[src/rtl/pc_sequencer_pkg.sv]
// Shared types and constants for the multicycle PC sequencer and related datapath blocks.
package pc_sequencer_pkg;

    typedef enum logic [2:0] {
        ST_IDLE,
        ST_FETCH,
        ST_WAIT_EXEC,
        ST_COMMIT,
        ST_HALTED,
        ST_ERROR
    } state_t;

    localparam logic [31:0] DEF_RESET_PC     = 32'h0000_0000;
    localparam int unsigned DEF_PC_STEP      = 4;
    localparam logic [1:0]  INSTR_ALIGN_MASK = 2'b11;

endpackage

[src/rtl/pc_sequencer_if.sv]
// Instruction-memory handshake and execute/branch signals between the sequencer and the datapath.
interface pc_sequencer_if;

    logic        imem_req;
    logic [31:0] imem_addr;
    logic        imem_ack;
    logic        instr_valid;
    logic        exec_done;
    logic        branch;
    logic        zero;
    logic [31:0] branch_target;

    modport master (
        output imem_req, imem_addr, instr_valid,
        input  imem_ack, exec_done, branch, zero, branch_target
    );

    modport slave (
        input  imem_req, imem_addr, instr_valid,
        output imem_ack, exec_done, branch, zero, branch_target
    );

endinterface

[src/rtl/pc_sequencer_pc_next_sel.sv]
// Next-PC selection: sequential step or branch target; purely combinational, wraps modulo 2^32.
module pc_next_sel #(
    parameter int unsigned PC_STEP = 4
) (
    input  logic [31:0] i_pc,
    input  logic [31:0] i_target,
    input  logic        i_taken,
    output logic [31:0] o_next_pc
);

    always_comb begin
        o_next_pc = i_pc + 32'(PC_STEP);
        if (i_taken) begin
            o_next_pc = i_target;
        end
    end

endmodule

[src/rtl/pc_sequencer.sv]
// Multicycle PC controller: fetch / execute-wait / commit sequencing with halt, timeout and alignment checks.
module pc_sequencer
    import pc_sequencer_pkg::*;
#(
    parameter logic [31:0] RESET_PC = DEF_RESET_PC,
    parameter int unsigned PC_STEP  = DEF_PC_STEP,
    parameter int unsigned TIMEOUT  = 255,
    parameter int unsigned CNT_W    = 16
) (
    input  logic               clock,
    input  logic               reset,
    input  logic               start,
    input  logic               halt_req,
    pc_sequencer_if.master     bus,
    output logic [31:0]        pc,
    output logic               pc_write,
    output logic [CNT_W-1:0]   taken_count,
    output logic               halted,
    output logic               error,
    output logic               busy
);

    localparam int unsigned TMO_W = $clog2(TIMEOUT + 1);

    state_t             r_state;
    state_t             w_next_state;
    logic [31:0]        r_pc;
    logic [TMO_W-1:0]   r_tmo;
    logic               r_halt;
    logic               r_branch;
    logic               r_zero;
    logic [31:0]        r_target;
    logic [CNT_W-1:0]   r_taken_count;
    logic               r_instr_valid;
    logic               r_pc_write;

    logic               w_taken;
    logic               w_misaligned;
    logic               w_commit_ok;
    logic               w_tmo_expire;
    logic [31:0]        w_next_pc;

    pc_next_sel #(
        .PC_STEP (PC_STEP)
    ) u_next_sel (
        .i_pc      (r_pc),
        .i_target  (r_target),
        .i_taken   (w_taken),
        .o_next_pc (w_next_pc)
    );

    always_comb begin
        w_next_state = r_state;
        w_taken      = r_branch & r_zero;
        w_misaligned = w_taken && ((r_target[1:0] & INSTR_ALIGN_MASK) != 2'b00);
        w_commit_ok  = (r_state == ST_COMMIT) && !w_misaligned;
        w_tmo_expire = (r_tmo == TMO_W'(TIMEOUT - 1));

        unique case (r_state)
            ST_IDLE: begin
                if (r_halt || halt_req) begin
                    w_next_state = ST_HALTED;
                end else if (start) begin
                    w_next_state = ST_FETCH;
                end
            end
            ST_FETCH: begin
                // ack on the expiring cycle still wins over the timeout
                if (bus.imem_ack) begin
                    w_next_state = ST_WAIT_EXEC;
                end else if (w_tmo_expire) begin
                    w_next_state = ST_ERROR;
                end
            end
            ST_WAIT_EXEC: begin
                if (bus.exec_done) begin
                    w_next_state = ST_COMMIT;
                end
            end
            ST_COMMIT: begin
                if (w_misaligned) begin
                    w_next_state = ST_ERROR;
                end else if (r_halt) begin
                    w_next_state = ST_HALTED;
                end else begin
                    w_next_state = ST_FETCH;
                end
            end
            ST_HALTED: w_next_state = ST_HALTED;
            ST_ERROR:  w_next_state = ST_ERROR;
            default:   w_next_state = ST_IDLE;
        endcase
    end

    always_ff @(posedge clock or posedge reset) begin
        if (reset) begin
            r_state       <= ST_IDLE;
            r_pc          <= RESET_PC;
            r_tmo         <= '0;
            r_halt        <= 1'b0;
            r_branch      <= 1'b0;
            r_zero        <= 1'b0;
            r_target      <= '0;
            r_taken_count <= '0;
            r_instr_valid <= 1'b0;
            r_pc_write    <= 1'b0;
        end else begin
            r_state       <= w_next_state;
            r_halt        <= r_halt | halt_req;
            r_instr_valid <= (r_state == ST_FETCH) && bus.imem_ack;
            r_pc_write    <= w_commit_ok;

            if (r_state == ST_FETCH) begin
                if (bus.imem_ack) begin
                    r_tmo <= '0;
                end else begin
                    r_tmo <= r_tmo + TMO_W'(1);
                end
            end

            if ((r_state == ST_WAIT_EXEC) && bus.exec_done) begin
                r_branch <= bus.branch;
                r_zero   <= bus.zero;
                r_target <= bus.branch_target;
            end

            if (w_commit_ok) begin
                r_pc <= w_next_pc;
                if (w_taken && (r_taken_count != '1)) begin
                    r_taken_count <= r_taken_count + CNT_W'(1);
                end
            end
        end
    end

    assign bus.imem_req    = (r_state == ST_FETCH);
    assign bus.imem_addr   = r_pc;
    assign bus.instr_valid = r_instr_valid;
    assign pc              = r_pc;
    assign pc_write        = r_pc_write;
    assign taken_count     = r_taken_count;
    assign halted          = (r_state == ST_HALTED);
    assign error           = (r_state == ST_ERROR);
    assign busy            = (r_state == ST_FETCH) || (r_state == ST_WAIT_EXEC) || (r_state == ST_COMMIT);

endmodule

[src/flat_wrapper.sv]
// flat-port wrapper written by rule: the top's interface ports become plain ports
module pc_sequencer_flat import pc_sequencer_pkg::*;
#(
    parameter logic [31:0] RESET_PC = DEF_RESET_PC,
    parameter int unsigned PC_STEP  = DEF_PC_STEP,
    parameter int unsigned TIMEOUT  = 255,
    parameter int unsigned CNT_W    = 16
)
  (clock, reset, start, halt_req, pc, pc_write, taken_count, halted, error, busy, bus_imem_req, bus_imem_addr, bus_instr_valid, bus_imem_ack, bus_exec_done, bus_branch, bus_zero, bus_branch_target);
  pc_sequencer_if bus_i ();
  input  logic clock;
  input  logic reset;
  input  logic start;
  input  logic halt_req;
  output logic [31:0] pc;
  output logic pc_write;
  output logic [CNT_W-1:0] taken_count;
  output logic halted;
  output logic error;
  output logic busy;
  output wire logic [$bits(bus_i.imem_req)-1:0] bus_imem_req;
  output wire logic [$bits(bus_i.imem_addr)-1:0] bus_imem_addr;
  output wire logic [$bits(bus_i.instr_valid)-1:0] bus_instr_valid;
  input wire logic [$bits(bus_i.imem_ack)-1:0] bus_imem_ack;
  input wire logic [$bits(bus_i.exec_done)-1:0] bus_exec_done;
  input wire logic [$bits(bus_i.branch)-1:0] bus_branch;
  input wire logic [$bits(bus_i.zero)-1:0] bus_zero;
  input wire logic [$bits(bus_i.branch_target)-1:0] bus_branch_target;
  assign bus_imem_req = bus_i.imem_req;
  assign bus_imem_addr = bus_i.imem_addr;
  assign bus_instr_valid = bus_i.instr_valid;
  assign bus_i.imem_ack = bus_imem_ack;
  assign bus_i.exec_done = bus_exec_done;
  assign bus_i.branch = bus_branch;
  assign bus_i.zero = bus_zero;
  assign bus_i.branch_target = bus_branch_target;
  pc_sequencer #(.RESET_PC(RESET_PC), .PC_STEP(PC_STEP), .TIMEOUT(TIMEOUT), .CNT_W(CNT_W)) u_core (.clock(clock), .reset(reset), .start(start), .halt_req(halt_req), .bus(bus_i), .pc(pc), .pc_write(pc_write), .taken_count(taken_count), .halted(halted), .error(error), .busy(busy));
endmodule
[config.mk]
export PLATFORM = asap7
export DESIGN_NAME = pc_sequencer_flat
export DESIGN_NICKNAME = d
export VERILOG_FILES = /design/src/rtl/pc_sequencer_pkg.sv /design/src/rtl/pc_sequencer_if.sv /design/src/rtl/pc_sequencer_pc_next_sel.sv /design/src/rtl/pc_sequencer.sv /design/src/flat_wrapper.sv
export SDC_FILE = /design/constraint.sdc
export NUM_CORES = 1
export LEC_CHECK = 0
export CAP_MARGIN = 20
export CORE_AREA = 2.5 2.5 15.2 15.4
export CORNER = BC
export DETAILED_ROUTE_END_ITERATION = 10
export DIE_AREA = 0 0 17.7 17.9
export DONT_BUFFER_PORTS = 1
export PLACE_DENSITY_LB_ADDON = 0.3
export SYNTH_ARGS = -nofsm -noshare
export SYNTH_HDL_FRONTEND = slang
export SYNTH_SLANG_ARGS = --single-unit
[constraint.sdc]
# times in ps, capacitances in fF
create_clock -name clock -period 310 [get_ports clock]
set_input_delay 0 -clock clock [delete_from_list [all_inputs] [get_ports clock]]
set_output_delay 0 -clock clock [all_outputs]
set_load 1 [all_outputs]
# Word level (Yosys, flattened, before mapping)
# Index checks and enable logic that the tools add are counted.
dict set report word_totals {
  regBits 96
  latchBits 0
  ram_bits 0
  rom_bits 0
  inputBits 40
  out_inout_bits 86
  mem_count 0
}
dict set report op_classes {
  addsub 3
  mul 0
  n_div 0
  order_cmp 0
  eq_ne 10
  n_shift 0
  mux 10
  n_bitwise 2
  reduce_logical 13
}
# op n
set op_table {}
lappend op_table {{32-bit by 3-bit adder with 32-bit output, second input constant} 1}
lappend op_table {{32-bit 2-to-1 mux} 1}
lappend op_table {{3-bit 2-to-1 mux} 7}
lappend op_table {{3-bit case mux with 6 select lines} 1}
lappend op_table {{16-bit by 1-bit adder with 16-bit output, second input constant} 1}
lappend op_table {{16-bit != test, second input constant} 1}
lappend op_table {{8-bit by 1-bit adder with 8-bit output, second input constant} 1}
lappend op_table {{8-bit equality test, second input constant} 1}
lappend op_table {{8-bit 2-to-1 mux} 1}
lappend op_table {{3-bit by 2-bit equality test with 1-bit output, second input constant} 2}
lappend op_table {{3-bit equality test, second input constant} 2}
lappend op_table {{1-bit logical AND} 5}
lappend op_table {{3-bit by 1-bit equality test with 1-bit output, second input constant} 1}
lappend op_table {{3-bit zero test} 1}
lappend op_table {{1-bit logical OR} 3}
lappend op_table {{3-bit by 1-bit != test with 1-bit output, second input constant} 1}
lappend op_table {{3-bit by 2-bit != test with 1-bit output, second input constant} 1}
lappend op_table {{3-bit AND reduction} 1}
lappend op_table {{2-bit != test, second input constant} 1}
lappend op_table {{2-bit AND reduction} 1}
lappend op_table {{2-bit nonzero test} 1}
lappend op_table {{1-bit bitwise AND} 1}
lappend op_table {{1-bit zero test} 1}
lappend op_table {{1-bit bitwise OR} 1}

# Longest topological paths before layout
# Gate-level depths: netlist of the first run.
dict set report depth {
  depth_word 5
  mapped_depth 8
  depth_no_buf 6
}

# By module
# Synthesis of the first run repeated with hierarchy kept, for this count alone.
dict set report hier_totals {
  cells_unflattened 652
  area_unflattened_um2 87.145
}
# module instances cells_per_inst area_each_um2 seq_area_each_um2
set modules_own_cells {}
lappend modules_own_cells {pc_sequencer 1 472 67.432 36.392}
lappend modules_own_cells {pc_next_sel 1 180 19.712 0.000}

# Worst setup path after synthesis of the first run
# Ideal clock, no wire load.
dict set report synth_timing {
  path_kind {reg-to-reg}
  startpoint {register u_core.r_taken_count[0] (netlist: u_core.taken_count[0])}
  endpoint {register u_core.r_taken_count[3] (netlist: u_core.taken_count[3])}
  setup_time_ps 14.7
  arrival_time_ps 207.1
  required_time_ps 295.3
  path_slack_ps 88.3
  stages_incl_launch_ff 6
  n_path_buf 0
  period_less_slack_ps 221.7
  path_cell_list {DFFASRHQNx1 > OR5x1 > OR5x1 > NOR2x1 > OR5x1 > XNOR2x2}
}
dict set report synth_via {
  elab_chain_cells 3
  word_cells_on_any_way 4
  classes_between {add/sub: 1; eq/ne: 1; reduce/logical: 2}
}
# element line
set synth_lines {}
lappend synth_lines {{start: declaration} pc_sequencer.sv:33} ;# logic [CNT_W-1:0] r_taken_count;
lappend synth_lines {{start signal: assignment} pc_sequencer.sv:130} ;# r_taken_count <= r_taken_count + CNT_W'(1);
lappend synth_lines {{branches (longest 3 deep; another with 16-bit by 1-bit adder with 16-bit output)} -}
# Several ways; the timed one is not identified.
# A chain may end at the register's enable or synchronous reset.

# Final worst setup path of the first run
dict set report layout_timing {
  startpoint {register u_core.r_state[1]}
  endpoint {register u_core.r_target[0]}
}
dict set report layout_via {
  elab_chain_cells 2
}
# element line
set layout_lines {}
lappend layout_lines {{start: declaration} pc_sequencer.sv:25} ;# state_t r_state;
lappend layout_lines {{start signal: assignment} pc_sequencer.sv:108} ;# r_state <= w_next_state;
lappend layout_lines {{3-bit by 2-bit equality test with 1-bit output} pc_sequencer.sv:121} ;# if ((r_state == ST_WAIT_EXEC) && bus.exec_done) begin
lappend layout_lines {{1-bit logical AND} pc_sequencer.sv:121}
lappend layout_lines {{end signal: assignment} pc_sequencer.sv:124} ;# r_target <= bus.branch_target;
lappend layout_lines {{end: declaration} pc_sequencer.sv:32} ;# logic [31:0] r_target;
# No other way between the ends.

==> results of run 1 <==
==> final cells by class <==
type                    instances  area [µm²]  share of cell area, %
tie cells                      96        4.20                   4.30
flip-flops and latches         96        36.4                   37.2
multi-input cells             334        34.8                   35.6
well taps                      94        2.74                   2.80
clock inverters                 4       0.306                  0.313
clock buffers                  12        1.46                   1.49
inverters                      71        3.15                   3.22
repair buffers                199        14.7                   15.1
==> power by group <==
| group | total, mW | leakage, nW | internal, mW | switching (mW) |
|---|---|---|---|---|
| combinational | 0.0570 | 43.2 | 0.0258 | 0.0311 |
| sequential | 0.298 | 10.5 | 0.298 | 0 |
| clock | 0.286 | 1.40 | 0.124 | 0.162 |
| total | 0.641 | 55.1 | 0.448 | 0.193 |
==> stage by stage <==
stage,hold WS [ps],setup WS (ps),cells,power [mW],instance area (µm²)
floorplan,2.35,88.3,657,0.330,82.9
global placement,3.91,64.4,699,0.330,82.1
detailed placement,4.01,62.6,699,0.330,82.1
CTS,-26.6,35.7,859,0.635,94.3
global route,4.43,21.8,906,0.661,97.8
finish,4.48,32.2,906,0.641,97.8
==> cell usage in the layout (no fill, tap or decap), types with 14 or more instances in the layout <==
cell type / Yosys / layout
DFFASRHQNx1_ASAP7_75t_R: 96 / 96
INVx1_ASAP7_75t_R: 69 / 68
OR3x1_ASAP7_75t_R: 37 / 37
NAND2x1_ASAP7_75t_R: 37 / 36
OAI21x1_ASAP7_75t_R: 20 / 20
AO21x1_ASAP7_75t_R: 36 / 36
TIEHIx1_ASAP7_75t_R: 1 / 96
XNOR2x2_ASAP7_75t_R: 14 / 14
NOR2x1_ASAP7_75t_R: 19 / 19
OR4x1_ASAP7_75t_R: 27 / 27
OA21x2_ASAP7_75t_R: 56 / 56
BUFx2_ASAP7_75t_R: 56 / 192
==> metal layers <==
metal | up-vias | GRT usage [%] | wire length [µm] | share of wire, %
M4 | 88 | 3.02 | 215 | 11
M6 | 0 | 0 | 0 | 0
M3 | 404 | 13.4 | 911 | 48
M5 | 0 | 1.85 | 61 | 3.2
M7 | - | 0 | 0 | 0
M2 | 3442 | 15.3 | 696 | 37
M1 | 2292 | - | - | -
==> sequential cells by signal, indices dropped and copies added, names as in the netlist <==
name                    flops
u_core.r_zero               1
u_core.taken_count         16
u_core.r_target            32
u_core.r_tmo                8
u_core.r_state              3
u_core.bus.instr_valid      1
u_core.bus.imem_addr       32
u_core.pc_write             1
u_core.r_halt               1
u_core.r_branch             1
==> worst paths after layout <==
| path | slack, ps | endpoint |
|---|---|---|
| worst max-delay path | 32 | u_core.r_target[0]$_DFFE_PP0P_ |
| worst min-delay path | 4 | u_core.r_target[7]$_DFFE_PP0P_ |
| worst max register to register | 32 | u_core.r_target[0]$_DFFE_PP0P_ |
| worst min register to register | 40 | u_core.taken_count[15]$_DFFE_PP0P_ |
| max in group asynchronous | 263 | u_core.pc_write$_DFF_PP0_ |
| min in group clock | 6 | u_core.r_state[0]$_DFFE_PP0P_ |
==> critical path: stages, from the launching register on <==
cell and delay, ps:
DFFASRHQNx1_ASAP7_75t_R 58, INVx1_ASAP7_75t_R 26, AND3x1_ASAP7_75t_R 48, NAND2x2_ASAP7_75t_R 32, BUFx3_ASAP7_75t_R 37, NAND2x1_ASAP7_75t_R 14, OA21x2_ASAP7_75t_R 17, BUFx2_ASAP7_75t_R 13
BUFx2_ASAP7_75t_R 12
==> cell usage after synthesis, types with 12 or more instances <==
cell / n / share of area [%]
DFFASRHQNx1_ASAP7_75t_R: 96 / 46
INVx1_ASAP7_75t_R: 69 / 3.8
BUFx2_ASAP7_75t_R: 56 / 5.2
OA21x2_ASAP7_75t_R: 56 / 7.3
NAND2x1_ASAP7_75t_R: 37 / 4.1
OR3x1_ASAP7_75t_R: 37 / 4.1
AO21x1_ASAP7_75t_R: 36 / 4.0
OR4x1_ASAP7_75t_R: 27 / 3.5
OAI21x1_ASAP7_75t_R: 20 / 3.0
NOR2x1_ASAP7_75t_R: 19 / 2.1
XNOR2x2_ASAP7_75t_R: 14 / 2.9
AND3x1_ASAP7_75t_R: 12 / 1.3
==> repair_timing <==
| action | CTS | global route |
|---|---|---|
| hold buffers | 144 | 47 |
| endpoints found under the hold margin | 85 | 16 |
| resized for setup | 0 | 0 |
| setup buffers | 0 | 0 |
==> cells by family (layout without fill, tap and decap cells) <==
| logic type | count (synthesis) | in the layout | synth area share (%) |
|---|---|---|---|
| AND/OR/NAND/NOR | 170 | 170 | 20.3 |
| AO/OA/AOI/OAI | 150 | 150 | 21.0 |
| buffers and inverters | 131 | 286 | 9.68 |
| flip-flops | 96 | 96 | 46.2 |
| XOR/XNOR | 14 | 14 | 2.85 |
| other | 1 | 96 | 0.0555 |
==> out/metrics.yaml, run 1 <==
logic_synthesis:
  synthesis.area_um2: 78.8
  synthesis.area_per_instance_um2: 0.140
  seq_cells_post_synth: 96
  synthArstFlopShare_pct: 100
  postSynthCellCount: 562
  synth-warning-count: 1
  ys_types: 34
  synth_seq_area_share_pct: 46.2
  synth_flop_cell: "DFFASRHQNx1_ASAP7_75t_R"
placed_design:
  port_buf_inserts: 0
  gp_congestion: 0.563
  detailed_placement_wirelength_estimate_um: 1340
drt:
  iter_0_drt_violations: 145
  remaining_drc_errors: 0
  avgViaCountPerCell: 6.87
  routed_wire_length_per_instance_um: 2.08
  route.vias.total: 6226
  postRouteWirelength_um: 1890
  ant_nets: 0
  drt_first_pass_iters: 4
worst_setup_path:
  worstSetupStartpoint: "u_core.r_state[1]$_DFFE_PP0P_"
  cp-end-kind: "register"
  cp.required_ps: 347
  setup.worst_path.class: "reg -> reg"
  setup.worst_path.start_class: "register"
  critical_path.max_fanout: 20
  ff2ff_path_depth: 8
  arrival_ps: 314
  critical_path.reg2reg.startpoint: "u_core.r_state[1]$_DFFE_PP0P_"
sta:
  timing.clock.skew_ps: 3.50
  rsz0062_at_grt: "false"
  finalSetupTns_ps: 0
  slew_headroom_pct: 54.7
  timing.fmax_mhz: 3600
  finalMaxSlewViolations: 0
  timing.final.crit_period_ps: 278
  finalSetupViolCount: 0
  final_hold_viol_count: 0
  worstMarginPinSlew_ps: 145
  final.period_utilization_pct: 89.6
layout:
  diodes: 0
  flow.area_growth_from_synthesis_pct: 24.1
  nets: 847
  postLayoutCoreUtil_pct: 61.0
  layout-drive-gt1-share_pct: 38.7
  fillCellCount: 846
clock_network:
  tritoncts: "done"
  cts_made_buffers: 9
  worst_skew_pair_latency_ps: 49
  clockRootBuffer: "BUFx4_ASAP7_75t_R"
  clock_tree.htree_level_count: 3
  path_clk_slew_ps: 22
  cts.sink_count: 96
  clockBufferDepth: 2
floorplan:
  fp.dieArea_um2: 317
  fp.coreArea_um2: 160
  die_width_um: 17.7
  number_of_top_level_design_ports: 126
  initial_utilization_pct: 49.1
  core.rowCount: 47
  die_height_um: 17.9
run_status:
  result_of_the_run: "completed"
grt:
  grt-ovfl-total: 0
  grt_usage_pct: 6.87
  grt_start_max_net_pins: 59
  grt_pass1_wl_um: 2840
  first_global_vias: 5339
power_and_ir_drop:
  p_leak_nw: 55.1
  power_density_nw_per_um2: 6550
  irDropWorstVdd_uv: 2960
hold_path:
  timing.hold.worst.class: "in -> async"
run:
  maxCapViolations: 0
(Power assumes the default switching activity.)
==> run 2: changes to the inputs <==
--- a/config.mk
+++ b/config.mk
@@ -12,6 +12,7 @@
 export DIE_AREA = 0 0 17.7 17.9
 export DONT_BUFFER_PORTS = 1
 export PLACE_DENSITY_LB_ADDON = 0.3
+export RECOVER_POWER = 50
 export SYNTH_ARGS = -nofsm -noshare
 export SYNTH_HDL_FRONTEND = slang
 export SYNTH_SLANG_ARGS = --single-unit
==> run 2 against run 1 <==
  * Non-clock buffer count is the same
  * Design area is essentially flat
  * Clock skew up 0.15 ps
  * Register-to-register slack about the same
  * Clock power barely moved
  * Combinational power shrank 1%
  * Largest power group unchanged
==> out/metrics.yaml, run 2 (synthesized netlist as in run 1, its figures left out) <==
clock_network:
  path_clk_slew_ps: 22
  cts_resized: 0
  cts.repair_timing.setup_buffer_count: 0
  clock_tree.htree_level_count: 3
  clockRootBuffer: "BUFx4_ASAP7_75t_R"
  cts.sink_count: 96
  worst_skew_pair_latency_ps: 50
  postCtsHoldBufs: 144
  clockBufferDepth: 2
  tritoncts: "done"
  cts_made_buffers: 9
grt:
  grt_pass1_wl_um: 2840
  grt_usage_pct: 6.87
  grt-ovfl-total: 0
  grt_start_max_net_pins: 59
  first_global_vias: 5339
layout:
  flow.area_growth_from_synthesis_pct: 24.0
  layout-drive-gt1-share_pct: 38.5
  final_common_cell: "BUFx2_ASAP7_75t_R"
  multiInputGateArea_um2: 34.8
  area.sequential_um2: 36.4
  postLayoutCoreUtil_pct: 60.9
  final_cell_area_um2: 97.7
  most-common-layout-cells: "BUFx2_ASAP7_75t_R (193), DFFASRHQNx1_ASAP7_75t_R (96), TIEHIx1_ASAP7_75t_R (96)"
  nets: 847
  fillCellCount: 846
  non_filler_cells_in_the_finished_layout: 906
  diodes: 0
sta:
  final.period_utilization_pct: 89.6
  rsz0062_at_grt: "false"
  timing.fmax_mhz: 3600
  timing.clock.skew_ps: 3.64
  setup_ws_ps: 32.3
  finalMaxSlewViolations: 0
  worstMarginPinSlew_ps: 192
  finalSetupTns_ps: 0
  timing.hold.ws_ps: 5.99
  slew_headroom_pct: 40.0
  finalSetupViolCount: 0
  final_hold_viol_count: 0
  timing.final.crit_period_ps: 278
drt:
  route.vias.total: 6215
  remaining_drc_errors: 0
  iter_0_drt_violations: 167
  postRouteWirelength_um: 1880
  routed_wire_length_per_instance_um: 2.07
  drt_first_pass_iters: 3
  avgViaCountPerCell: 6.86
  ant_nets: 0
worst_setup_path:
  critical_path.max_fanout: 20
  crit_path_top_delay_cell: "DFFASRHQNx1_ASAP7_75t_R"
  cp-end-kind: "register"
  cpPeakStageDelay_ps: 58
  cp.required_ps: 347
  setup.worst_path.start_class: "register"
  cp_common_cell: "BUFx2_ASAP7_75t_R"
  ff2ff_path_depth: 8
  setup.worst_path.class: "reg -> reg"
  regToRegSetupSlack_ps: 32
  arrival_ps: 315
  critical_path.cell_chain: "INVx1 -> AND3x1 -> NAND2x2 -> BUFx3 -> NAND2x1 -> OA21x2 -> BUFx2 -> BUFx2"
placed_design:
  detailed_placement_wirelength_estimate_um: 1340
  dp_worst_setup_slack_ps: 62.6
  placed_cells: 699
  cell_area_reported_after_detailed_placement_um2: 82.1
  gp_congestion: 0.563
  port_buf_inserts: 0
floorplan:
  die_width_um: 17.7
  number_of_top_level_design_ports: 126
  initial_utilization_pct: 49.1
  fp.coreArea_um2: 160
  core.rowCount: 47
  fp.dieArea_um2: 317
  die_height_um: 17.9
power_and_ir_drop:
  power.total_mw: 0.641
  power_density_nw_per_um2: 6570
  irDropWorstVdd_uv: 2960
  p_leak_nw: 55.0
hold_path:
  timing.hold.worst.class: "in -> async"
run_status:
  result_of_the_run: "completed"
run:
  maxCapViolations: 0
==> run 2: area by class of cell <==
cell class              instances  area share [%]
repair buffers                199            15.0
flip-flops and latches         96            37.3
multi-input cells             334            35.6
tie cells                      96            4.30
clock inverters                 4           0.313
well taps                      94            2.81
clock buffers                  12            1.49
inverters                      71            3.21
==> run 2: metal layers <==
layer	global-route usage [%]	wire length, µm
M6	0	0
M2	15.3	688
M5	1.85	61
M3	13.4	910
M4	3.02	217
M7	0	0
==> run 2: power by group <==
group / switching (mW) / internal, mW
combinational: 0.0309 / 0.0254
sequential: 0 / 0.298
clock: 0.163 / 0.124
total: 0.194 / 0.448
==> run 2: critical path, delay by kind of cell, from the launching register on <==
family                 cells  cell delay [ps]
AND/OR/NAND/NOR            3               94
AO/OA/AOI/OAI              1               17
buffers and inverters      4               87
flip-flops                 1               58
==> run 2: final timing paths <==
kind,from,to
setup / recovery,u_core.r_state[1]$_DFFE_PP0P_,u_core.r_target[0]$_DFFE_PP0P_
hold / removal,reset,u_core.r_target[7]$_DFFE_PP0P_
setup reg to reg,u_core.r_state[1]$_DFFE_PP0P_,u_core.r_target[0]$_DFFE_PP0P_
hold reg to reg,u_core.taken_count[15]$_DFFE_PP0P_,u_core.taken_count[15]$_DFFE_PP0P_
max in group asynchronous,reset,u_core.bus.imem_addr[30]$_DFFE_PP0P_
min in group clock,start,u_core.r_state[0]$_DFFE_PP0P_
==> run 3: changes to the inputs <==
--- a/config.mk
+++ b/config.mk
@@ -5,14 +5,16 @@
 export SDC_FILE = /design/constraint.sdc
 export NUM_CORES = 1
 export LEC_CHECK = 0
+export ABC_AREA = 1
 export CAP_MARGIN = 20
-export CORE_AREA = 2.5 2.5 15.2 15.4
+export CORE_AREA = 2.5 2.5 15.9 16.1
 export CORNER = BC
 export DETAILED_ROUTE_END_ITERATION = 10
-export DIE_AREA = 0 0 17.7 17.9
+export DIE_AREA = 0 0 18.4 18.6
 export DONT_BUFFER_PORTS = 1
 export PLACE_DENSITY_LB_ADDON = 0.3
 export RECOVER_POWER = 50
+export SLEW_MARGIN = 0
 export SYNTH_ARGS = -nofsm -noshare
 export SYNTH_HDL_FRONTEND = slang
 export SYNTH_SLANG_ARGS = --single-unit
==> constraint.sdc (replaced) <==
# times in ps, capacitances in fF
create_clock -name clock -period 280 [get_ports clock]
set_input_delay 0 -clock clock [delete_from_list [all_inputs] [get_ports clock]]
set_output_delay 0 -clock clock [all_outputs]
set_load 1 [all_outputs]
==> run 3 against run 2 <==
  * Total power up 44%
  * Die area is 8.0% higher
  * Count of clock-buffer cells in the layout unchanged
  * Combinational power grew to 3.6 times the previous value
  * Worst setup slack lost 11 ps
  * Final cell count rose by 12%
  * Fmax increased by 7.2%
  * Hold slack worse by 3.3 ps
  * Flip-flop and latch count stayed put
  * Global-route usage increased by 0.43 points
  * Synthesized cell count up 19%
  * Highest routed layer unchanged
==> out/metrics.yaml, run 3 <==
grt:
  grt_start_max_net_pins: 49
  grt-ovfl-total: 0
  grt_pass1_wl_um: 3230
  first_global_vias: 6259
  grt_usage_pct: 7.30
clock_network:
  clockRootBuffer: "BUFx4_ASAP7_75t_R"
  cts_resized: 0
  path_clk_slew_ps: 22
  cts.sink_count: 96
  clock_tree.htree_level_count: 3
  tritoncts: "done"
  worst_skew_pair_latency_ps: 51
  cts_made_buffers: 9
  postCtsHoldBufs: 167
  clockBufferDepth: 2
  cts.repair_timing.setup_buffer_count: 0
logic_synthesis:
  synth_seq_area_share_pct: 41.6
  post-synth-top-area-cell: "DFFASRHQNx1_ASAP7_75t_R"
  synthArstFlopShare_pct: 100
  synthesis.area_per_instance_um2: 0.131
  post_synth_main_area_contributors: "DFFASRHQNx1_ASAP7_75t_R (42%), NAND2x1_ASAP7_75t_R (9.0%), NOR2x1_ASAP7_75t_R (7.6%), INVx1_ASAP7_75t_R (4.7%), BUFx2_ASAP7_75t_R (4.5%)"
  synth_top_area_share_pct: 41.6
  synth-warning-count: 1
  synthesis.area_um2: 87.6
  synth_flop_cell: "DFFASRHQNx1_ASAP7_75t_R"
  seq_cells_post_synth: 96
  yosys-top-cells-count: "DFFASRHQNx1_ASAP7_75t_R (96), INVx1_ASAP7_75t_R (95), NAND2x1_ASAP7_75t_R (90)"
  yosys.cell_count.top_type: "DFFASRHQNx1_ASAP7_75t_R"
  postSynthCellCount: 670
  ys_types: 31
worst_setup_path:
  setup.worst_path.class: "reg -> reg"
  critical_path.reg2reg.startpoint: "u_core.r_state[0]$_DFFE_PP0P_"
  worstSetupStartpoint: "u_core.r_state[0]$_DFFE_PP0P_"
  setup.worst_path.start_class: "register"
  critical_path.max_fanout: 11
  arrival_ps: 297
  cp-end-kind: "register"
  cp.required_ps: 318
  regToRegSetupSlack_ps: 21
layout:
  flow.area_growth_from_synthesis_pct: 21.0
  final_cell_area_um2: 106
  non_filler_cells_in_the_finished_layout: 1013
  nets: 950
  fillCellCount: 919
  diodes: 0
  layout-drive-gt1-share_pct: 31.9
  most-common-layout-cells: "BUFx2_ASAP7_75t_R (185), INVx1_ASAP7_75t_R (97), DFFASRHQNx1_ASAP7_75t_R (96), TIEHIx1_ASAP7_75t_R (96), NAND2x1_ASAP7_75t_R (90)"
  final_common_cell: "BUFx2_ASAP7_75t_R"
drt:
  drt_first_pass_iters: 4
  ant_nets: 0
  iter_0_drt_violations: 176
  route.vias.total: 6552
  m4_wire_length_um: 229
  postRouteWirelength_um: 2100
  wire_length_the_detailed_router_placed_on_m2_um: 696
  avgViaCountPerCell: 6.47
  remaining_drc_errors: 0
  route.m3.wl_um: 1080
  routed_wire_length_per_instance_um: 2.07
run_status:
  result_of_the_run: "completed"
sta:
  final.period_utilization_pct: 92.5
  finalMaxSlewViolations: 0
  slew_headroom_pct: 41.9
  finalSetupTns_ps: 0
  worstMarginPinSlew_ps: 186
  timing.fmax_mhz: 3860
  timing.final.crit_period_ps: 259
  finalSetupViolCount: 0
  rsz0062_at_grt: "false"
  timing.clock.skew_ps: 4.37
  final_hold_viol_count: 0
floorplan:
  die_width_um: 18.4
  number_of_top_level_design_ports: 126
  fp.coreArea_um2: 176
  initial_utilization_pct: 49.6
  die_height_um: 18.6
  fp.dieArea_um2: 342
  core.rowCount: 49
placed_design:
  cell_area_reported_after_detailed_placement_um2: 91.3
  placed_cells: 816
  gp_congestion: 0.544
  detailed_placement_wirelength_estimate_um: 1530
  port_buf_inserts: 0
power_and_ir_drop:
  power.total_mw: 0.921
  p_leak_nw: 56.6
  irDropWorstVdd_uv: 3000
  power_density_nw_per_um2: 8700
hold_path:
  timing.hold.worst.class: "in -> reg"
  startpoint_of_the_most_critical_hold_path: "bus_exec_done"
run:
  maxCapViolations: 0
## run 3: changes by cell type after synthesis, sizes merged, moves of 13 or more
cell,before,now
AND3,12,38
XOR2,0,13
OR4,28,2
INV,71,103
OR3,37,0
NOR2,19,81
AOI21,5,24
NAND2,37,96
OA21,56,35
XNOR2,14,0
## run 3: through the flow
stage                     hold WS (ps)  utilization, %  setup WS, ps
final                             2.69            60.0          21.0
after CTS                        -16.1            59.5          22.7
after global routing              1.03            60.0          10.2
after floorplan                   2.17               -          75.8
after global placement           -3.17            51.7          39.4
after detailed placement         -3.36            51.7          33.1
## run 3: worst max-delay path, cell delays in order, from the launching register on
cell and delay (ps):
DFFASRHQNx1_ASAP7_75t_R 58, INVx2_ASAP7_75t_R 16, NAND2x1_ASAP7_75t_R 19, NOR2x1_ASAP7_75t_R 36, NAND2x1_ASAP7_75t_R 32, AOI21x1_ASAP7_75t_R 12, NOR2x1_ASAP7_75t_R 11, OAI21x1_ASAP7_75t_R 8
BUFx2_ASAP7_75t_R 14, BUFx2_ASAP7_75t_R 15, AOI21x1_ASAP7_75t_R 9, BUFx2_ASAP7_75t_R 14
## run 3: kinds of logic after synthesis
logic type | share of synthesized area, %
flops | 41.6
buf+inv | 10.3
xor+xnor | 2.40
simple gates | 26.1
compound gates | 19.6
other cells | 0.0500
## run 3: area by class of cell
class	count	area [µm²]	share of cell area, %
multi-input cells	412	42.1	39.7
clock inverters	4	0.350	0.330
clock buffers	12	1.24	1.17
repair buffers	192	14.2	13.4
flip-flops and latches	96	36.4	34.4
well taps	98	2.86	2.70
inverters	103	4.59	4.34
tie cells	96	4.20	3.96
## run 3: final timing paths
path,cells past startpoint,to
max in group asynchronous,7,u_core.bus.imem_addr[13]$_DFFE_PP0P_
worst max-delay path,11,u_core.r_state[0]$_DFFE_PP0P_
worst min register to register,1,u_core.taken_count[2]$_DFFE_PP0P_
worst min-delay path,4,u_core.r_target[7]$_DFFE_PP0P_
worst max register to register,11,u_core.r_state[0]$_DFFE_PP0P_
min in group asynchronous,7,u_core.bus.instr_valid$_DFF_PP0_
## run 3: layer usage
layer | vias up | share of wire (%) | GRT usage [%]
M1 | 2467 | - | -
M3 | 369 | 51 | 15.9
M2 | 3613 | 33 | 13.9
M4 | 103 | 11 | 3.24
M6 | 0 | 0 | 0
M7 | - | 0 | 0
M5 | 0 | 4.6 | 2.35
## run 3: power breakdown
group / switching [mW] / leakage (nW) / internal (mW)
clock: 0.183 / 1.19 / 0.112
sequential: 0.0349 / 10.3 / 0.390
combinational: 0.0978 / 45.1 / 0.104
